This run uses the ASAP7 PDK with modified .lib files. The gates' delay, capacitance and power values were changed, so the results differ from those of the original ASAP7. The other PDK files (.lef, .gds, wire RC) are unchanged.

**src/rtl/wifi_deinterleaver_sched_pkg.sv**
```systemverilog
// ---------------------------------------------------------------------------
// wifi_deinterleaver_sched_pkg
// Shared 802.11a PHY definitions for the deinterleaver scheduler:
//   - RATE codes as transmitted in the SIGNAL field
//   - coded-bits-per-symbol (NCBPS) constants for each modulation
//   - scheduler FSM state encoding
//   - rate_to_ncbps(): RATE code -> NCBPS, 0 for an unsupported code
// ---------------------------------------------------------------------------
package wifi_deinterleaver_sched_pkg;

    // RATE codes (R1..R4 as a 4-bit vector, R1 in the MSB)
    localparam logic [3:0] RATE_6M  = 4'b1101;
    localparam logic [3:0] RATE_9M  = 4'b1111;
    localparam logic [3:0] RATE_12M = 4'b0101;
    localparam logic [3:0] RATE_18M = 4'b0111;
    localparam logic [3:0] RATE_24M = 4'b1001;
    localparam logic [3:0] RATE_36M = 4'b1011;
    localparam logic [3:0] RATE_48M = 4'b0001;
    localparam logic [3:0] RATE_54M = 4'b0011;

    // Coded bits per OFDM symbol
    localparam logic [8:0] NCBPS_BPSK  = 9'd48;
    localparam logic [8:0] NCBPS_QPSK  = 9'd96;
    localparam logic [8:0] NCBPS_16QAM = 9'd192;
    localparam logic [8:0] NCBPS_64QAM = 9'd288;

    typedef enum logic [2:0] {
        ST_IDLE    = 3'd0,
        ST_FEED    = 3'd1,
        ST_DRAIN   = 3'd2,
        ST_WAIT_LO = 3'd3,
        ST_WAIT_HI = 3'd4,
        ST_DONE    = 3'd5
    } sched_state_t;

    // Zero doubles as the "unsupported rate" marker since no valid NCBPS is 0.
    function automatic logic [8:0] rate_to_ncbps(input logic [3:0] rate);
        logic [8:0] n;
        case (rate)
            RATE_6M,  RATE_9M:  n = NCBPS_BPSK;
            RATE_12M, RATE_18M: n = NCBPS_QPSK;
            RATE_24M, RATE_36M: n = NCBPS_16QAM;
            RATE_48M, RATE_54M: n = NCBPS_64QAM;
            default:            n = 9'd0;
        endcase
        return n;
    endfunction

endpackage

```
**src/rtl/wifi_rate_decode.sv**
```systemverilog
// ---------------------------------------------------------------------------
// wifi_rate_decode
// Registered RATE -> NCBPS lookup with a valid flag.
//   clk      in   clock
//   reset    in   synchronous active-high reset (clears ncbps_o/valid_o)
//   load_i   in   capture the decode of rate_i on this edge
//   rate_i   in   802.11a RATE code
//   hit_o    out  combinational: rate_i is a supported code
//   ncbps_o  out  registered NCBPS of the last loaded rate
//   valid_o  out  registered: last loaded rate was supported
// ---------------------------------------------------------------------------
module wifi_rate_decode
    import wifi_deinterleaver_sched_pkg::*;
(
    input  logic       clk,
    input  logic       reset,
    input  logic       load_i,
    input  logic [3:0] rate_i,
    output logic       hit_o,
    output logic [8:0] ncbps_o,
    output logic       valid_o
);

    logic [8:0] lut_ncbps;
    logic [8:0] ncbps_q;
    logic       valid_q;

    assign lut_ncbps = rate_to_ncbps(rate_i);
    assign hit_o     = (lut_ncbps != 9'd0);

    always_ff @(posedge clk) begin
        if (reset) begin
            ncbps_q <= '0;
            valid_q <= 1'b0;
        end else if (load_i) begin
            ncbps_q <= lut_ncbps;
            valid_q <= hit_o;
        end
    end

    assign ncbps_o = ncbps_q;
    assign valid_o = valid_q;

endmodule

```
**src/rtl/wifi_deinterleaver_sched.sv**
```systemverilog
// ---------------------------------------------------------------------------
// wifi_deinterleaver_sched
// Feeds exactly NCBPS coded bits per OFDM symbol from the demapper into the
// deinterleaver, then waits for the deinterleaver's finished handshake
// (falling then rising edge of deint_finished) before the next symbol.
// Ports:
//   clk, reset          clock, synchronous active-high reset
//   start, rate, n_sym  frame start pulse, RATE code, symbol count
//   bit_in/bit_valid    demapper bit stream; bit_ready = scheduler accepts
//   deint_finished      deinterleaver idle flag
//   deint_enable        deinterleaver enable
//   deint_data/_valid   bit to the deinterleaver, one cycle after acceptance
//   ncbps, sym_count    coded bits per symbol, symbols completed
//   busy, done          frame in progress, one-cycle end-of-frame pulse
//   err                 sticky: bit0 overflow/bad rate, bit1 watchdog
// ---------------------------------------------------------------------------
module wifi_deinterleaver_sched
    import wifi_deinterleaver_sched_pkg::*;
#(
    parameter int NSYM_W   = 12,
    parameter int WDOG_MAX = 1023
) (
    input  logic              clk,
    input  logic              reset,
    input  logic              start,
    input  logic [3:0]        rate,
    input  logic [NSYM_W-1:0] n_sym,
    input  logic              bit_in,
    input  logic              bit_valid,
    output logic              bit_ready,
    input  logic              deint_finished,
    output logic              deint_enable,
    output logic              deint_data,
    output logic              deint_valid,
    output logic [8:0]        ncbps,
    output logic [NSYM_W-1:0] sym_count,
    output logic              busy,
    output logic              done,
    output logic [1:0]        err
);

    localparam int WDOG_W = (WDOG_MAX < 2) ? 1 : $clog2(WDOG_MAX + 1);
    localparam logic [WDOG_W-1:0] WDOG_LAST = WDOG_W'(WDOG_MAX - 1);

    sched_state_t      state_q, state_d;
    logic [8:0]        bit_cnt_q, bit_cnt_d;
    logic [NSYM_W-1:0] sym_count_q, sym_count_d;
    logic [NSYM_W-1:0] n_sym_q, n_sym_d;
    logic [WDOG_W-1:0] wdog_q, wdog_d;
    logic [1:0]        err_q, err_d;
    logic              done_q, done_d;
    logic              deint_data_q;
    logic              deint_valid_q;

    logic              dec_load;
    logic              dec_hit;
    logic              dec_valid;
    logic [8:0]        dec_ncbps;
    logic              accept;

    wifi_rate_decode u_rate_decode (
        .clk     (clk),
        .reset   (reset),
        .load_i  (dec_load),
        .rate_i  (rate),
        .hit_o   (dec_hit),
        .ncbps_o (dec_ncbps),
        .valid_o (dec_valid)
    );

    assign busy         = (state_q != ST_IDLE);
    assign bit_ready    = (state_q == ST_FEED) && dec_valid;
    assign deint_enable = (state_q inside {ST_FEED, ST_DRAIN, ST_WAIT_LO, ST_WAIT_HI});
    assign accept       = bit_valid && bit_ready;

    always_comb begin
        state_d     = state_q;
        bit_cnt_d   = bit_cnt_q;
        sym_count_d = sym_count_q;
        n_sym_d     = n_sym_q;
        wdog_d      = wdog_q;
        err_d       = err_q;
        done_d      = 1'b0;
        dec_load    = 1'b0;

        case (state_q)
            ST_IDLE: begin
                if (start) begin
                    if (!dec_hit) begin
                        err_d  = 2'b01;
                        done_d = 1'b1;
                    end else if (n_sym == '0) begin
                        err_d  = 2'b00;
                        done_d = 1'b1;
                    end else begin
                        err_d       = 2'b00;
                        dec_load    = 1'b1;
                        n_sym_d     = n_sym;
                        sym_count_d = '0;
                        bit_cnt_d   = '0;
                        state_d     = ST_FEED;
                    end
                end
            end

            ST_FEED: begin
                if (accept) begin
                    bit_cnt_d = bit_cnt_q + 9'd1;
                    if (bit_cnt_q + 9'd1 == dec_ncbps) begin
                        state_d = ST_DRAIN;
                    end
                end
            end

            // No new bits are taken here; the pipeline register still carries
            // the final accepted bit of the symbol out during this cycle.
            ST_DRAIN: begin
                wdog_d  = '0;
                state_d = ST_WAIT_LO;
            end

            // A real handshake edge wins over a coincident watchdog expiry.
            ST_WAIT_LO: begin
                wdog_d = wdog_q + WDOG_W'(1);
                if (!deint_finished) begin
                    state_d = ST_WAIT_HI;
                end else if (wdog_q == WDOG_LAST) begin
                    err_d[1] = 1'b1;
                    state_d  = ST_DONE;
                end
            end

            ST_WAIT_HI: begin
                wdog_d = wdog_q + WDOG_W'(1);
                if (deint_finished) begin
                    if (sym_count_q != n_sym_q) begin
                        sym_count_d = sym_count_q + NSYM_W'(1);
                    end
                    if (sym_count_q + NSYM_W'(1) == n_sym_q) begin
                        state_d = ST_DONE;
                    end else begin
                        bit_cnt_d = '0;
                        state_d   = ST_FEED;
                    end
                end else if (wdog_q == WDOG_LAST) begin
                    err_d[1] = 1'b1;
                    state_d  = ST_DONE;
                end
            end

            ST_DONE: begin
                state_d = ST_IDLE;
            end

            default: begin
                state_d = ST_IDLE;
            end
        endcase

        // A bit offered while the scheduler is not taking bits is dropped.
        if (bit_valid && !bit_ready && busy) begin
            err_d[0] = 1'b1;
        end

        if (state_d == ST_DONE) begin
            done_d = 1'b1;
        end
    end

    always_ff @(posedge clk) begin
        if (reset) begin
            state_q       <= ST_IDLE;
            bit_cnt_q     <= '0;
            sym_count_q   <= '0;
            n_sym_q       <= '0;
            wdog_q        <= '0;
            err_q         <= '0;
            done_q        <= 1'b0;
            deint_data_q  <= 1'b0;
            deint_valid_q <= 1'b0;
        end else begin
            state_q       <= state_d;
            bit_cnt_q     <= bit_cnt_d;
            sym_count_q   <= sym_count_d;
            n_sym_q       <= n_sym_d;
            wdog_q        <= wdog_d;
            err_q         <= err_d;
            done_q        <= done_d;
            deint_valid_q <= accept;
            if (accept) begin
                deint_data_q <= bit_in;
            end
        end
    end

    assign deint_data  = deint_data_q;
    assign deint_valid = deint_valid_q;
    assign ncbps       = dec_ncbps;
    assign sym_count   = sym_count_q;
    assign done        = done_q;
    assign err         = err_q;

endmodule

```
**config.mk**
```make
export PLATFORM = asap7
export DESIGN_NAME = wifi_deinterleaver_sched
export DESIGN_NICKNAME = d
export VERILOG_FILES = /design/src/rtl/wifi_deinterleaver_sched_pkg.sv /design/src/rtl/wifi_rate_decode.sv /design/src/rtl/wifi_deinterleaver_sched.sv
export SDC_FILE = /design/constraint.sdc
export NUM_CORES = 1
export LEC_CHECK = 0
export BUFFER_PORTS_ARGS = -buffer_cell BUFx2_ASAP7_75t_R
export CORE_MARGIN = 2.5
export CORE_UTILIZATION = 32
export CORNER = TC
export DETAILED_ROUTE_END_ITERATION = 16
export PLACE_DENSITY_LB_ADDON = 0.05
export SETUP_SLACK_MARGIN = 2.0
export SLEW_MARGIN = 40
export SYNTH_ARGS = -nofsm -noshare
export SYNTH_HDL_FRONTEND = slang
export SYNTH_HIERARCHICAL = 1
export SYNTH_MINIMUM_KEEP_SIZE = 0
export SYNTH_SLANG_ARGS = --single-unit
export TC_NLDM_LIB_FILES = /design/modified/asap7sc7p5t_AO_RVT_TT_nldm_211120.lib /design/modified/asap7sc7p5t_INVBUF_RVT_TT_nldm_220122.lib /design/modified/asap7sc7p5t_OA_RVT_TT_nldm_211120.lib /design/modified/asap7sc7p5t_SIMPLE_RVT_TT_nldm_211120.lib /design/modified/asap7sc7p5t_SEQ_RVT_TT_nldm_220123.lib
```
**constraint.sdc**
```tcl
# times in ps, capacitances in fF
create_clock -name clk -period 400 [get_ports clk]
set_input_delay 0 -clock clk [delete_from_list [all_inputs] [get_ports clk]]
set_output_delay 0 -clock clk [all_outputs]
set_load 5 [all_outputs]
```
**asap7_excerpts/config.mk**
```make
# Some lines of asap7/config.mk
# A value set with ?= is a default, which the design's own settings replace.
export DONT_USE_CELLS          = *x1p*_ASAP7* *xp*_ASAP7*
export DONT_USE_CELLS          += SDF* ICG*
export PLACE_DENSITY ?= 0.60
export MIN_ROUTING_LAYER       ?= M2
export MIN_CLK_ROUTING_LAYER   ?= M4
export MAX_ROUTING_LAYER       ?= M7
```
**asap7_excerpts/tech.lef**
```lef
# Some lines of asap7/lef/asap7_tech_1x_201209.lef
LAYER M2
  TYPE ROUTING ;
  DIRECTION HORIZONTAL ;
  WIDTH 0.018 ;
  PITCH 0.045 0.036 ;
END M2
LAYER M3
  TYPE ROUTING ;
  DIRECTION VERTICAL ;
  PITCH 0.036 ;
  WIDTH 0.018 ;
END M3
LAYER M4
  TYPE ROUTING ;
  DIRECTION HORIZONTAL ;
  PITCH 0.048 ;
  WIDTH 0.024 ;
END M4
LAYER M5
  TYPE ROUTING ;
  DIRECTION VERTICAL ;
  PITCH 0.048 ;
  WIDTH 0.024 ;
END M5
LAYER M6
  TYPE ROUTING ;
  DIRECTION HORIZONTAL ;
  PITCH 0.064 ;
  WIDTH 0.032 ;
END M6
LAYER M7
  TYPE ROUTING ;
  DIRECTION VERTICAL ;
  PITCH 0.064 ;
  WIDTH 0.032 ;
  TYPE ROUTING ;
  DIRECTION VERTICAL ;
END M7
# Some lines of asap7/lef/asap7sc7p5t_28_R_1x_220121a.lef
SITE asap7sc7p5t
  CLASS CORE ;
  SIZE 0.054 BY 0.270 ;
END asap7sc7p5t
```
**asap7_excerpts/setRC.tcl**
```tcl
# Some lines of asap7/setRC.tcl
# Resistance in kohm and capacitance in fF, per um of wire. Final timing uses extracted values instead.
set_layer_rc -layer M2 -resistance 4.62311E-02 -capacitance 1.84542E-01
set_layer_rc -layer M3 -resistance 3.63251E-02 -capacitance 1.53955E-01
set_layer_rc -layer M4 -resistance 2.03083E-02 -capacitance 1.89434E-01
set_layer_rc -layer M5 -resistance 1.93005E-02 -capacitance 1.71593E-01
set_layer_rc -layer M6 -resistance 1.18619E-02 -capacitance 1.76146E-01
set_layer_rc -layer M7 -resistance 1.25311E-02 -capacitance 1.47030E-01
set_wire_rc -signal -resistance 3.23151E-02 -capacitance 1.73323E-01
set_wire_rc -clock -resistance 5.13971E-02 -capacitance 1.44549E-01
```
**asap7_excerpts/modified/cells.lib**
```liberty
/* modified .lib: these are not the original PDK's values */
/* Excerpt of the modified library that the flow read. It holds, for a selection of cell families,
   the type with the most total area after synthesis of the first run. Some cells of the worst setup
   path after layout of the first run are included. Delay tables are given for some arcs of that
   path, cut to the rows and columns near its slews and loads. The other tables are samples, cut to
   their first index points. All files have the units and conditions of the first. Everything else
   is left out. */
/* /design/modified/asap7sc7p5t_AO_RVT_TT_nldm_211120.lib (modified) */
library (asap7sc7p5t_AO_RVT_TT_nldm_211120) {
  delay_model : table_lookup;
  capacitive_load_unit (1,ff);
  leakage_power_unit : "1pW";
  time_unit : "1ps";
  voltage_unit : "1V";
  nom_voltage : 0.7;
  lu_table_template (delay_template_7x7_x1) {
    variable_1 : input_net_transition;
    variable_2 : total_output_net_capacitance;
  }
  cell (AO21x1_ASAP7_75t_R) {
    area : 0.08748;
    leakage_power () {
      value : 111.626;
    }
    pin (Y) {
      direction : output;
      function : "(A1 * A2) + (B)";
    }
    pin (A1) {
      direction : input;
      capacitance : 0.539344;
      rise_capacitance : 0.539344;
      fall_capacitance : 0.531055;
    }
    pin (A2) {
      direction : input;
      capacitance : 0.552919;
      rise_capacitance : 0.552919;
      fall_capacitance : 0.552522;
    }
    pin (B) {
      direction : input;
      capacitance : 0.553615;
      rise_capacitance : 0.547575;
      fall_capacitance : 0.553615;
    }
  }
  cell (AOI21x1_ASAP7_75t_R) {
    area : 0.11664;
    pin (Y) {
      direction : output;
      function : "(!A1 * !B) + (!A2 * !B)";
      timing () {
        related_pin : "A1";
        timing_sense : negative_unate;
        timing_type : combinational;
        cell_rise (delay_template_7x7_x1) {
          index_1 ("5, 10");
          index_2 ("0.36, 0.72");
          values ( \
            "4.02976, 4.78337", \
            "4.64486, 5.39132" \
          );
        }
      }
    }
    pin (A1) {
      direction : input;
      capacitance : 1.07914;
      rise_capacitance : 1.06587;
      fall_capacitance : 1.07914;
    }
    pin (A2) {
      direction : input;
      capacitance : 0.93439;
      rise_capacitance : 0.93439;
      fall_capacitance : 0.933591;
    }
    pin (B) {
      direction : input;
      capacitance : 1.10034;
      rise_capacitance : 1.10034;
      fall_capacitance : 1.09843;
    }
  }
}
/* /design/modified/asap7sc7p5t_INVBUF_RVT_TT_nldm_220122.lib (modified) */
library (asap7sc7p5t_INVBUF_RVT_TT_nldm_211120) {
  lu_table_template (delay_template_7x7_x1) {
    variable_1 : input_net_transition;
    variable_2 : total_output_net_capacitance;
  }
  power_lut_template (power_template_7x7_x1) {
    variable_1 : input_transition_time;
    variable_2 : total_output_net_capacitance;
  }
  cell (BUFx2_ASAP7_75t_R) {
    area : 0.0729;
    leakage_power () {
      value : 85.9484;
    }
    pin (Y) {
      direction : output;
      function : "A";
      timing () {
        related_pin : "A";
        timing_sense : positive_unate;
        timing_type : combinational;
        cell_fall (delay_template_7x7_x1) {
          index_1 ("5, 10");
          index_2 ("1.44, 2.88");
          values ( \
            "12.9283, 15.0624", \
            "14.108, 16.2573" \
          );
        }
      }
      internal_power () {
        related_pin : "A";
        rise_power (power_template_7x7_x1) {
          index_1 ("5, 10");
          index_2 ("1.44, 2.88, 5.76");
          values ( \
            "0.271117, 0.284082, 0.29579", \
            "0.265431, 0.27732, 0.290578" \
          );
        }
      }
    }
    pin (A) {
      direction : input;
      capacitance : 0.400709;
      rise_capacitance : 0.400709;
      fall_capacitance : 0.400672;
    }
  }
  cell (INVx1_ASAP7_75t_R) {
    area : 0.04374;
    leakage_power () {
      value : 29.1605;
    }
    pin (Y) {
      direction : output;
      function : "!A";
      timing () {
        related_pin : "A";
        timing_sense : negative_unate;
        timing_type : combinational;
        cell_rise (delay_template_7x7_x1) {
          index_1 ("40, 80, 160");
          index_2 ("2.88, 5.76, 11.52");
          values ( \
            "21.1771, 29.9714, 46.8847", \
            "29.0555, 40.7397, 58.4649", \
            "39.7957, 56.0781, 79.575" \
          );
        }
      }
    }
    pin (A) {
      direction : input;
      capacitance : 0.619928;
      rise_capacitance : 0.619928;
      fall_capacitance : 0.619647;
    }
  }
}
/* /design/modified/asap7sc7p5t_OA_RVT_TT_nldm_211120.lib (modified) */
library (asap7sc7p5t_OA_RVT_TT_nldm_211120) {
  lu_table_template (delay_template_7x7_x1) {
    variable_1 : input_net_transition;
    variable_2 : total_output_net_capacitance;
  }
  cell (OA211x2_ASAP7_75t_R) {
    area : 0.11664;
    leakage_power () {
      value : 131.51;
    }
    pin (Y) {
      direction : output;
      function : "(A1 * B * C) + (A2 * B * C)";
      timing () {
        related_pin : "A1";
        timing_sense : positive_unate;
        timing_type : combinational;
        cell_rise (delay_template_7x7_x1) {
          index_1 ("5, 10");
          index_2 ("1.44, 2.88, 5.76");
          values ( \
            "16.1505, 18.7208, 23.0121", \
            "17.0155, 19.589, 23.8753" \
          );
        }
      }
    }
    pin (A1) {
      direction : input;
      capacitance : 0.341664;
      rise_capacitance : 0.338186;
      fall_capacitance : 0.341664;
    }
    pin (A2) {
      direction : input;
      capacitance : 0.361836;
      rise_capacitance : 0.361656;
      fall_capacitance : 0.361836;
    }
    pin (B) {
      direction : input;
      capacitance : 0.275668;
      rise_capacitance : 0.275668;
      fall_capacitance : 0.271284;
    }
    pin (C) {
      direction : input;
      capacitance : 0.283118;
      rise_capacitance : 0.283118;
      fall_capacitance : 0.277099;
    }
  }
}
/* /design/modified/asap7sc7p5t_SIMPLE_RVT_TT_nldm_211120.lib (modified) */
library (asap7sc7p5t_SIMPLE_RVT_TT_nldm_211120) {
  lu_table_template (delay_template_7x7_x1) {
    variable_1 : input_net_transition;
    variable_2 : total_output_net_capacitance;
  }
  power_lut_template (power_template_7x7_x1) {
    variable_1 : input_transition_time;
    variable_2 : total_output_net_capacitance;
  }
  cell (AND3x1_ASAP7_75t_R) {
    area : 0.08748;
    leakage_power () {
      value : 77.5852;
    }
    pin (Y) {
      direction : output;
      function : "(A * B * C)";
      timing () {
        related_pin : "C";
        timing_sense : positive_unate;
        timing_type : combinational;
        cell_rise (delay_template_7x7_x1) {
          index_1 ("20, 40, 80");
          index_2 ("1.44, 2.88, 5.76");
          values ( \
            "26.1961, 31.8681, 42.2592", \
            "28.8304, 34.5876, 45.0289", \
            "32.8121, 38.6764, 49.3305" \
          );
        }
      }
    }
    pin (A) {
      direction : input;
      capacitance : 0.524882;
      rise_capacitance : 0.524301;
      fall_capacitance : 0.524882;
    }
    pin (B) {
      direction : input;
      capacitance : 0.492183;
      rise_capacitance : 0.492183;
      fall_capacitance : 0.48158;
    }
    pin (C) {
      direction : input;
      capacitance : 0.491538;
      rise_capacitance : 0.491538;
      fall_capacitance : 0.479957;
    }
  }
  cell (NAND2x1_ASAP7_75t_R) {
    area : 0.08748;
    leakage_power () {
      value : 91.2355;
    }
    pin (Y) {
      direction : output;
      function : "(!A) + (!B)";
      timing () {
        related_pin : "A";
        timing_sense : negative_unate;
        timing_type : combinational;
        cell_fall (delay_template_7x7_x1) {
          index_1 ("20, 40, 80");
          index_2 ("0.72, 1.44, 2.88, 5.76, 11.52, 23.04");
          values ( \
            "5.63745, 6.96468, 9.32148, 13.7084, 22.4328, 39.8854", \
            "7.00787, 8.64382, 11.3988, 16.259, 25.064, 42.5243", \
            "8.63116, 10.8718, 14.3976, 20.235, 30.0262, 47.5652" \
          );
        }
      }
      internal_power () {
        related_pin : "B";
        rise_power (power_template_7x7_x1) {
          index_1 ("5, 10, 20");
          index_2 ("0.72, 1.44, 2.88");
          values ( \
            "0.31411, 0.326605, 0.336725", \
            "0.301753, 0.311542, 0.322866", \
            "0.289528, 0.296977, 0.30826" \
          );
        }
      }
    }
    pin (A) {
      direction : input;
      capacitance : 0.950576;
      rise_capacitance : 0.950576;
      fall_capacitance : 0.915812;
    }
    pin (B) {
      direction : input;
      capacitance : 0.950718;
      rise_capacitance : 0.949289;
      fall_capacitance : 0.950718;
    }
  }
  cell (NOR3x1_ASAP7_75t_R) {
    area : 0.16038;
    leakage_power () {
      value : 62.7696;
    }
    pin (Y) {
      direction : output;
      function : "(!A * !B * !C)";
      timing () {
        related_pin : "A";
        timing_sense : negative_unate;
        timing_type : combinational;
        cell_rise (delay_template_7x7_x1) {
          index_1 ("5, 10, 20");
          index_2 ("0.72, 1.44");
          values ( \
            "5.58964, 7.41217", \
            "6.41116, 8.28423", \
            "7.87321, 10.0272" \
          );
        }
      }
    }
    pin (A) {
      direction : input;
      capacitance : 1.22373;
      rise_capacitance : 1.22373;
      fall_capacitance : 1.22087;
    }
    pin (B) {
      direction : input;
      capacitance : 1.18874;
      rise_capacitance : 1.14108;
      fall_capacitance : 1.18874;
    }
    pin (C) {
      direction : input;
      capacitance : 1.14874;
      rise_capacitance : 1.09605;
      fall_capacitance : 1.14874;
    }
  }
  cell (OR3x1_ASAP7_75t_R) {
    area : 0.08748;
    leakage_power () {
      value : 95.8229;
    }
    pin (Y) {
      direction : output;
      function : "(A) + (B) + (C)";
      timing () {
        related_pin : "C";
        timing_sense : positive_unate;
        timing_type : combinational;
        cell_fall (delay_template_7x7_x1) {
          index_1 ("5, 10, 20");
          index_2 ("0.72, 1.44");
          values ( \
            "20.1316, 22.7057", \
            "20.9333, 23.523", \
            "22.437, 25.0231" \
          );
        }
      }
    }
    pin (A) {
      direction : input;
      capacitance : 0.520528;
      rise_capacitance : 0.520528;
      fall_capacitance : 0.518683;
    }
    pin (B) {
      direction : input;
      capacitance : 0.486695;
      rise_capacitance : 0.476734;
      fall_capacitance : 0.486695;
    }
    pin (C) {
      direction : input;
      capacitance : 0.486946;
      rise_capacitance : 0.476056;
      fall_capacitance : 0.486946;
    }
  }
  cell (TIELOx1_ASAP7_75t_R) {
    area : 0.04374;
    leakage_power () {
      value : 1.30792;
    }
    pin (L) {
      direction : output;
      function : "0";
    }
  }
  cell (XOR2x2_ASAP7_75t_R) {
    area : 0.16038;
    leakage_power () {
      value : 205.794;
    }
    pin (Y) {
      direction : output;
      function : "(A * !B) + (!A * B)";
      timing () {
        related_pin : "A";
        timing_sense : positive_unate;
        timing_type : combinational;
        when : "!B";
        cell_rise (delay_template_7x7_x1) {
          index_1 ("5, 10, 20");
          index_2 ("1.44, 2.88, 5.76");
          values ( \
            "14.1104, 16.5034, 20.6047", \
            "14.8493, 17.2407, 21.3419", \
            "16.2194, 18.5997, 22.6866" \
          );
        }
      }
    }
    pin (A) {
      direction : input;
      capacitance : 0.626169;
      rise_capacitance : 0.57062;
      fall_capacitance : 0.626169;
    }
    pin (B) {
      direction : input;
      capacitance : 0.660981;
      rise_capacitance : 0.660981;
      fall_capacitance : 0.655749;
    }
  }
}
/* /design/modified/asap7sc7p5t_SEQ_RVT_TT_nldm_220123.lib (modified) */
library (asap7sc7p5t_SEQ_RVT_TT_nldm_220123) {
  lu_table_template (delay_template_7x7) {
    variable_1 : input_net_transition;
    variable_2 : total_output_net_capacitance;
  }
  power_lut_template (passive_power_template_7x1) {
    variable_1 : input_transition_time;
  }
  cell (DFFHQNx1_ASAP7_75t_R) {
    area : 0.2916;
    leakage_power () {
      value : 195.276;
    }
    pin (QN) {
      direction : output;
      function : "IQN";
      timing () {
        related_pin : "CLK";
        timing_sense : non_unate;
        timing_type : rising_edge;
        cell_rise (delay_template_7x7) {
          index_1 ("5, 10, 20, 40");
          index_2 ("5.76, 11.52, 23.04");
          values ( \
            "48.1816, 63.7806, 93.9107", \
            "49.3242, 64.9231, 95.0506", \
            "51.4757, 67.0745, 97.2048", \
            "55.0426, 70.6504, 100.77" \
          );
        }
      }
    }
    pin (CLK) {
      direction : input;
      capacitance : 0.398778;
      rise_capacitance : 0.398552;
      fall_capacitance : 0.398778;
      internal_power () {
        when : "(!D * !QN)";
        fall_power (passive_power_template_7x1) {
          index_1 ("5, 10");
          values ( \
            "0.780418, 0.775751" \
          );
        }
      }
    }
    pin (D) {
      direction : input;
      capacitance : 0.46941;
      rise_capacitance : 0.46941;
      fall_capacitance : 0.466793;
    }
    ff (IQN,IQNN) {
      clocked_on : "CLK";
      next_state : "!D";
    }
  }
}
```
# results with the modified .lib
# Cells and area after synthesis of the first run, for the excerpt's cell types

Instances and area:

| cell type                     | number | total area (µm²) |
|---|---|---|
| DFFHQNx1                      | 57     | 16.621 |
| BUFx2                         | 47     | 3.426 |
| NAND2x1                       | 34     | 2.974 |
| XOR2x2                        | 18     | 2.887 |
| OR3x1                         | 32     | 2.799 |
| INVx1                         | 48     | 2.100 |
| OA211x2                       | 17     | 1.983 |
| AND3x1                        | 19     | 1.662 |
| AO21x1                        | 18     | 1.575 |
| NOR3x1                        | 6      | 0.962 |
| AOI21x1                       | 6      | 0.700 |
| TIELOx1                       | 1      | 0.044 |
| types not in the excerpt (23) | 136    | 16.548 |
| total                         | 439    | 54.281 |

# Slew, load and delay along the final worst setup path of the first run

Loads are pin plus wire capacitance. Wire resistance can move a delay away from a plain table lookup.

Kind: register -> register
Clock arrival at the launching flip-flop: 40.0 ps

Arc by arc:

| cell type | arc       | edges        | wire delay to the input (ps) | input transition (ps) | output load (fF) | cell delay (ps) | arrival at the output (ps) |
|---|---|---|---|---|---|---|---|
| DFFHQNx1  | CLK -> QN | rise -> rise | 0.0                          | 13.1                  | 6.45             | 51.3            | 91.2 |
| AND3x1    | A -> Y    | rise -> rise | 1.3                          | 45.9                  | 3.28             | 38.5            | 131.1 |
| AND3x1    | C -> Y    | rise -> rise | 0.3                          | 31.5                  | 3.75             | 36.3            | 167.8 |
| NAND2x1   | A -> Y    | rise -> fall | 0.5                          | 34.9                  | 17.96            | 31.6            | 199.8 |
| INVx1     | A -> Y    | fall -> rise | 1.3                          | 66.5                  | 6.67             | 39.6            | 240.7 |
| NAND2x1   | A -> Y    | rise -> fall | 0.5                          | 53.8                  | 2.56             | 11.6            | 252.9 |
| OR3x1     | C -> Y    | fall -> fall | 0.2                          | 13.5                  | 0.50             | 20.7            | 273.8 |
| BUFx2     | A -> Y    | fall -> fall | 0.0                          | 7.4                   | 1.19             | 13.1            | 287.0 |
| AOI21x1   | A1 -> Y   | fall -> rise | 0.1                          | 6.2                   | 0.50             | 4.5             | 291.5 |
| BUFx2     | A -> Y    | rise -> rise | 0.0                          | 10.4                  | 0.55             | 11.9            | 303.5 |

Arrival time: 303.5 ps
Required time: 432.7 ps
Setup slack: 129.1 ps

# results with the modified .lib
==> results of run 1 <==
## power breakdown
part	total [mW]	switching [mW]	internal, mW
Sequential	0.242	0.00375	0.238
Combinational	0.0668	0.0252	0.0416
Clock	0.143	0.0559	0.0871
## registers in the layout, indices dropped and copies added, names as in the netlist
| name | flops |
|---|---|
| u_rate_decode/ncbps_o | 5 |
| state_q | 3 |
| done | 1 |
| bit_cnt_q | 9 |
| deint_data | 1 |
| n_sym_q | 12 |
| err | 2 |
| wdog_q | 10 |
| deint_valid | 1 |
| sym_count | 12 |
| u_rate_decode/valid_o | 1 |
## layout make-up
type	instances	area share, %
clock buffers	13	2.13
clock inverters	3	0.287
inverters	48	3.44
multi-input cells	279	50.7
flip-flops and latches	57	27.2
well taps	94	4.49
tie cells	4	0.287
repair buffers	96	11.5
## routing by layer
layer | GRT usage (%) | vias to the layer above | wire [um] | share of wire [%]
M7 | 0 | - | 0 | 0
M6 | 0 | 0 | 0 | 0
M5 | 1.89 | 0 | 52 | 4.4
M4 | 1.75 | 42 | 75 | 6.4
M3 | 7.52 | 142 | 504 | 43
M2 | 10.5 | 2043 | 540 | 46
M1 | - | 1572 | - | -
## metrics by stage
stage | util, % | setup WS [ps]
after floorplan | - | 185
after global placement | 34.0 | 145
after detailed placement | 34.0 | 145
after CTS | 36.8 | 127
after global routing | 37.1 | 113
final | 37.1 | 129
## kinds of logic (layout without fill, tap and decap cells)
kind of cell,count (synthesis),after routing,synth area share [%]
other,1,4,0.0806
XOR/XNOR,35,35,10.4
flip-flops,57,57,30.6
buffers and inverters,102,160,12.3
AO/OA/AOI/OAI,81,81,17.4
AND/OR/NAND/NOR,163,163,29.2
## worst max-delay path: stages (launching register included)
cell and delay, ps:
DFFHQNx1 51, AND3x1 39, AND3x1 36, NAND2x1 32, INVx1 40, NAND2x1 12
OR3x1 21, BUFx2 13, AOI21x1 4, BUFx2 12
## worst max-delay path by stage
stage | start | end | slack [ps] | cells after the start
2_1_floorplan | sym_count[1] | bit_cnt_q[0] | 185 | 9
3_3_place_gp | state_q[2] | u_rate_decode/ncbps_o[8] | 145 | 7
3_5_place_dp | state_q[2] | u_rate_decode/ncbps_o[8] | 145 | 7
4_1_cts | state_q[2] | u_rate_decode/ncbps_o[8] | 127 | 9
5_1_grt | state_q[2] | u_rate_decode/ncbps_o[8] | 113 | 9
6_report | state_q[2] | u_rate_decode/ncbps_o[8] | 129 | 9
## what timing repair did
| action | CTS | global route |
|---|---|---|
| endpoints found under the setup margin | 0 | 0 |
| endpoints found under the hold margin | 27 | 7 |
| hold buffers | 44 | 7 |
## layout by cell type, fill, tap and decap left out, drive strengths merged, types with 12 or more instances in the layout
master    n
BUF     109
DFFHQN   57
INV      51
NAND2    34
OR3      33
AND3     19
XOR2     18
AO21     18
OA211    17
XNOR2    17
AND2     14
OR2      13
OAI21    12
OR4      12
==> run summary, run 1 <==
Status: complete, no violations
Tcrit/Tclk final: 67.7%
Post-layout min period: 271 ps
Synth top area cells: DFFHQNx1 31%, BUFx2 6.3%, NAND2x1 5.5%
Filler cells: 852
Share of cells above drive strength 1: 41.6%
Flip-flop and latch area: 16.6 um^2
H-tree depth: 3
Worst hold endpoint: u_rate_decode/ncbps_o[4]
Most numerous cell in the Yosys netlist: DFFHQNx1
Core Region: 164 um^2
Initial Util: 33.0%
Cts repair resizes: 0
Critical Path Sink Type: flop
Final net count: 517
Crit path arrival time: 304 ps
Area delta synth->final: 12.5%
Vias in the first global route: 3,537
Area leader, netlist: DFFHQNx1
N_diodes: 0
Post-Synthesis Cells: 439
LEAKAGE: 44.9 nW
Critical Path Source Type: flop
Slew at the pin closest to its max-slew limit: 94.3 ps
Top cell type's share of synthesized area: 30.6%
Clock sinks: 57
Max-cap viol count: 0
CTS Buf Count: 9
Multi-input logic area: 31.0 um^2
Max clock buf depth: 2
Fin Clk Skew: 2.18 ps
Peak VDD IR: 1.65 mV
# setup viols final: 0
#FFs+latches synth: 57
DRC: 0
PortBufs: 45
Sequential-to-total area share from yosys stat: 30.6%
Final Total Pwr: 0.452 mW
Vias/cell: 6.40
GRT Resource Usage Total: 4.40%
Setup Fix Bufs, Post-CTS: 0
CP Class: flop to flop
ANT nets after route: 0
Final cell count without fillers: 594
Via Count: 3,799
Syn Std Cell Area: 54.3 um^2
Commonest cells post-synth: 57 x DFFHQNx1, 48 x INVx1, 47 x BUFx2, 34 x NAND2x1, 32 x OR3x1
Die area: 325 um^2
FF-to-FF setup slack: 129 ps
Commonest register cell after synthesis: DFFHQNx1
TNS Setup: 0 ps
FP Rows: 47
Reg2Reg Depth: 9
First-pass GRT wire length: 1.83 mm
Detailed Route WL: 1.17 mm
Skew-Pair Late Insertion Delay: 40 ps
Wire length per cell: 1.97 um
Largest net degree at the start of global routing: 25
Hold WS: 2.75 ps
Distinct cells, synth: 35
Unrepaired setup endpoints after global routing: false
Pwr Density: 7400 nW/um^2
DRT iter0 DRCs: 83
Die Y: 18.0 um
Slew Limit Fails: 0
Relative max-transition margin: 70.5%
Hold Path Class: primary input to flop
Gr ovfl total: 0
RR Endpoint: u_rate_decode/ncbps_o[8]
Die X-Extent: 18.0 um
CTS clk-pin slew, worst paths: 13 ps
Hold_sp: rate[0]
Post-DP HPWL: 879 um
TritonRoute pass-1 iters: 4
Avg Inst Size Synth: 0.124 um^2
Cell Area, Placed: 55.9 um^2
Num ports: 51
FMAX: 3690 MHz
CTS tree: done
Placed insts: 527
Hold Path Stages: 4
Critical Path RT: 433 ps
Ys Warns: 33
R2R Path Start: state_q[2]
GP Congestion: 0.537
Final hold vios: 0
Layout Cell Area excl Fill: 61.1 um^2
Ys async rst share: 0%
CP max FO: 24
Root Buffer: BUFx4
(Power assumes the default switching activity.)
==> inputs of run 2 (changes only) <==
==> constraint.sdc (replaced) <==
# times in ps, capacitances in fF
create_clock -name clk -period 245 [get_ports clk]
set_input_delay 0 -clock clk [delete_from_list [all_inputs] [get_ports clk]]
set_output_delay 0 -clock clk [all_outputs]
set_load 5 [all_outputs]
# results with the modified .lib
==> run summary, run 2 (synthesized netlist as in run 1, its figures left out) <==
TritonRoute pass-1 iters: 4
Critical Path Source Type: flop
Die X-Extent: 18.0 um
FMAX: 4430 MHz
Routed wl M4: 68 um
Critical Path RT: 277 ps
Placed insts: 542
Pwr Density: 12,600 nW/um^2
Die Y: 18.0 um
CP max FO: 9
ANT nets after route: 0
# setup viols final: 0
Detailed Route WL: 1.20 mm
Clock sinks: 57
Critical Path Sink Type: flop
CTS tree: done
CTS Buf Count: 9
Final hold vios: 0
R2R Path Start: state_q[0]
Slew at the pin closest to its max-slew limit: 50.4 ps
First-pass GRT wire length: 1.88 mm
CTS clk-pin slew, worst paths: 14 ps
Final cell count without fillers: 610
Root Buffer: BUFx4
Max clock buf depth: 2
N_diodes: 0
CP Class: flop to flop
Final net count: 533
Via Count: 3,849
Post-layout min period: 226 ps
Unrepaired setup endpoints after global routing: false
PnR worst setup slack: 19.1 ps
CP startpoint: state_q[0]
Cts repair resizes: 0
Hold WS: 3.32 ps
Comb pwr share: 14.4%
Net switching power: 0.138 mW
DRC: 0
GP Congestion: 0.532
Final Total Pwr: 0.794 mW
Peak VDD IR: 4.05 mV
Status: complete, no violations
Crit path arrival time: 258 ps
Flop pwr share: 49.6%
Vias in the first global route: 3,705
DRT iter0 DRCs: 68
Skew-Pair Late Insertion Delay: 40 ps
Gr ovfl total: 0
FP Rows: 47
DP Worst Slack: 33.1 ps
Layout Cell Area excl Fill: 62.8 um^2
Tcrit/Tclk final: 92.2%
Internal Dissipation: 0.655 mW
Die area: 325 um^2
Hold Path Class: primary input to flop
Largest net degree at the start of global routing: 22
Cell Area, Placed: 57.2 um^2
Area delta synth->final: 15.6%
PortBufs: 45
Post-DP HPWL: 915 um
Initial Util: 33.0%
Hold_sp: reset
Most frequent cells in the layout: 99 x BUFx2, 57 x DFFHQNx1, 48 x INVx1
GRT Resource Usage Total: 4.52%
DRT M2 WL: 564 um
TNS Setup: 0 ps
Switching share of power: 17.4%
Layout Utilization: 38.2%
Relative max-transition margin: 84.2%
Num ports: 51
Max-cap viol count: 0
Fin Clk Skew: 2.54 ps
H-tree depth: 3
M3 WL: 515 um
DR top layer: M5
Wire length per cell: 1.96 um
Commonest non-fill, non-tap cell in the layout: BUFx2
Slew Limit Fails: 0
Vias/cell: 6.31
Core Region: 164 um^2
Clock power frac: 36.0%
LEAKAGE: 46.9 nW
Share of cells above drive strength 1: 43.4%
run 2: power by group through the flow:
stage / Clock, mW / Sequential (mW) / Combinational (mW)
after detailed placement: 0 / 0.404 / 0.0967
after global placement: 0 / 0.404 / 0.0970
after floorplan: 0 / 0.403 / 0.0886
after global routing: 0.303 / 0.394 / 0.120
after CTS: 0.292 / 0.394 / 0.113
final: 0.285 / 0.394 / 0.114
run 2: repair_timing:
item	CTS	global route
setup buffers	0	0
hold endpoints to repair	26	7
endpoints found under the setup margin	0	0
hold buffers	45	7
run 2: area by class of cell:
type	count	area [um^2]
Clock buffer	15	1.74
Clock inverter	1	0.0583
Fill cell	841	102
Inverter	48	2.10
Multi-Input combinational cell	279	31.0
Sequential cell	57	16.6
Tap cell	94	2.74
Tie cell	4	0.175
Timing Repair Buffer	112	8.38
run 2: layer usage:
metal | up-vias | global-route usage [%]
M6 | 0 | 0
M5 | 0 | 1.72
M1 | 1604 | -
M3 | 134 | 7.89
M2 | 2069 | 11.0
M7 | - | 0
M4 | 42 | 1.56
run 2: path summary, 6_finish.rpt:
check        cells past startpoint                       end  slack [ps]
min                              4              sym_count[1]           3
max reg2reg                      9  u_rate_decode/ncbps_o[8]          19
max                              9  u_rate_decode/ncbps_o[8]          19
min reg2reg                      1              bit_cnt_q[1]          39
run 2: critical path, cell delays in order, from the launching register on:
cell,delay [ps]
DFFHQNx1,43
AND3x1,36
AND3x1,37
NAND2x1,11
INVx1,26
NAND2x1,12
OR3x1,21
BUFx2,13
AOI21x1,4
BUFx2,12
==> inputs of run 3 (changes only) <==
--- a/config.mk
+++ b/config.mk
@@ -10,7 +10,7 @@
 export CORE_UTILIZATION = 32
 export CORNER = TC
 export DETAILED_ROUTE_END_ITERATION = 16
-export PLACE_DENSITY_LB_ADDON = 0.05
+export PLACE_DENSITY = 0.6
 export SETUP_SLACK_MARGIN = 2.0
 export SLEW_MARGIN = 40
 export SYNTH_ARGS = -nofsm -noshare
# results with the modified .lib
==> run summary, run 3 (synthesized netlist as in run 1, its figures left out) <==
Status: complete, no violations
Skew-Pair Late Insertion Delay: 40 ps
Max clock buf depth: 2
Root Buffer: BUFx4
CTS clk-pin slew, worst paths: 13 ps
Slew Limit Fails: 0
Vias/cell: 6.31
Hold Path Class: primary input to flop
Filler cells: 812
CP Class: flop to flop
Via Count: 3,820
LEAKAGE: 47.1 nW
Tcrit/Tclk final: 92.4%
DRT iter0 DRCs: 138
Clock sinks: 57
Peak VDD IR: 3.37 mV
Cell Area, Placed: 57.3 um^2
Final net count: 529
Gr ovfl total: 0
TNS Setup: 0 ps
Critical Path RT: 278 ps
Critical Path Source Type: flop
CP startpoint: sym_count[0]
PortBufs: 45
Max-cap viol count: 0
H-tree depth: 3
Crit path arrival time: 259 ps
Slew at the pin closest to its max-slew limit: 62.3 ps
Share of cells above drive strength 1: 42.9%
# setup viols final: 0
CP max FO: 7
Layout Cell Area excl Fill: 62.6 um^2
Reg2Reg Depth: 8
Fin Clk Skew: 2.28 ps
Die X-Extent: 18.0 um
Slowest CP cell: OR5x1
Unrepaired setup endpoints after global routing: false
RR Endpoint: done
R2R Path Start: sym_count[0]
Critical Path Sink Type: flop
Initial Util: 33.0%
FP Rows: 47
Die area: 325 um^2
Placed insts: 543
CTS Buf Count: 9
Die Y: 18.0 um
Pwr Density: 12,900 nW/um^2
GRT Resource Usage Total: 4.23%
Most frequent cells in the layout: 94 x BUFx2, 57 x DFFHQNx1, 48 x INVx1
Hold Path Stages: 5
Final cell count without fillers: 605
Relative max-transition margin: 80.5%
Core Region: 164 um^2
TritonRoute pass-1 iters: 4
DRC: 0
Num ports: 51
Hold_sp: rate[0]
Detailed Route WL: 1.11 mm
CP max stage delay: 48 ps
CTS tree: done
CP Buf/Inv Count: 1
Vias in the first global route: 3,606
Worst hold endpoint: u_rate_decode/valid_o
GP Congestion: 0.569
N_diodes: 0
Largest net degree at the start of global routing: 24
Final hold vios: 0
Post-layout min period: 226 ps
First-pass GRT wire length: 1.78 mm
Area delta synth->final: 15.3%
Layout Utilization: 38.0%
ANT nets after route: 0
Cts repair resizes: 0
FF-to-FF setup slack: 19 ps
Top Family by Delay on Critical Path: simple AND/OR/NAND/NOR gates
Commonest non-fill, non-tap cell in the layout: BUFx2
Wire length per cell: 1.84 um
Post-DP HPWL: 875 um
FMAX: 4420 MHz
Cell Chain, Critical Path: OR3x2 > OR5x1 > XNOR2x1 > AO221x1 > OA31x2 > OR3x1 > AOI21x1 > BUFx2
==> run 3: cell count changes in the layout (fill, tap and decap cells not counted) <==
| cell | delta |
|---|---|
| BUFx16f | +1 |
| BUFx2 | -5 |
| BUFx3 | +1 |
| BUFx4f | -2 |
==> run 3: repair_timing <==
item	4_1_cts	5_1_grt
setup buffers	0	0
hold buffers	46	1
endpoints found under the setup margin	0	0
hold endpoints to repair	27	1
==> run 3: routing by layer <==
| layer | vias to the layer above | routed length (um) | track usage, % |
|---|---|---|---|
| M1 | 1596 | - | - |
| M2 | 2034 | 475 | 9.58 |
| M3 | 141 | 525 | 7.93 |
| M4 | 49 | 77 | 1.82 |
| M5 | 0 | 35 | 1.32 |
| M6 | 0 | 0 | 0 |
| M7 | - | 0 | 0 |
==> run 3: worst min-delay path: stages <==
cell and delay, ps:
BUFx2 10, BUFx2 15, NAND2x1 9, OA21x2 11, NOR2x1 4
==> run 3: cell type report <==
cell class / count / area, um^2 / area share (%)
Tie cell: 4 / 0.175 / 0.280
Inverter: 48 / 2.10 / 3.36
Multi-Input combinational cell: 279 / 31.0 / 49.5
Clock inverter: 1 / 0.0583 / 0.0932
Tap cell: 94 / 2.74 / 4.38
Timing Repair Buffer: 108 / 8.11 / 13.0
Clock buffer: 14 / 1.82 / 2.91
Sequential cell: 57 / 16.6 / 26.6
==> run 3: metrics by stage <==
stage	hold slack [ps]	setup WS [ps]	total power, mW
floorplan	4.71	30.0	0.491
global placement	18.8	22.6	0.499
detailed placement	19.0	21.8	0.499
CTS	0.229	20.5	0.812
global route	0.0102	12.7	0.827
finish	1.94	18.6	0.808
==> run 3: worst max-delay path by stage <==
stage          cells after the start  slack (ps)            to
2_1_floorplan                      9          30  bit_cnt_q[0]
3_3_place_gp                       7          23  bit_cnt_q[0]
3_5_place_dp                       7          22  bit_cnt_q[0]
4_1_cts                            8          20          done
5_1_grt                            7          13  bit_cnt_q[0]
6_report                           8          19          done
==> run 3: power breakdown <==
part	internal [mW]	total (mW)	switching, mW	leakage, nW
Sequential	0.389	0.393	0.00439	10.7
Combinational	0.0693	0.112	0.0428	34.9
Clock	0.215	0.303	0.0883	1.52
Total	0.673	0.808	0.135	47.1
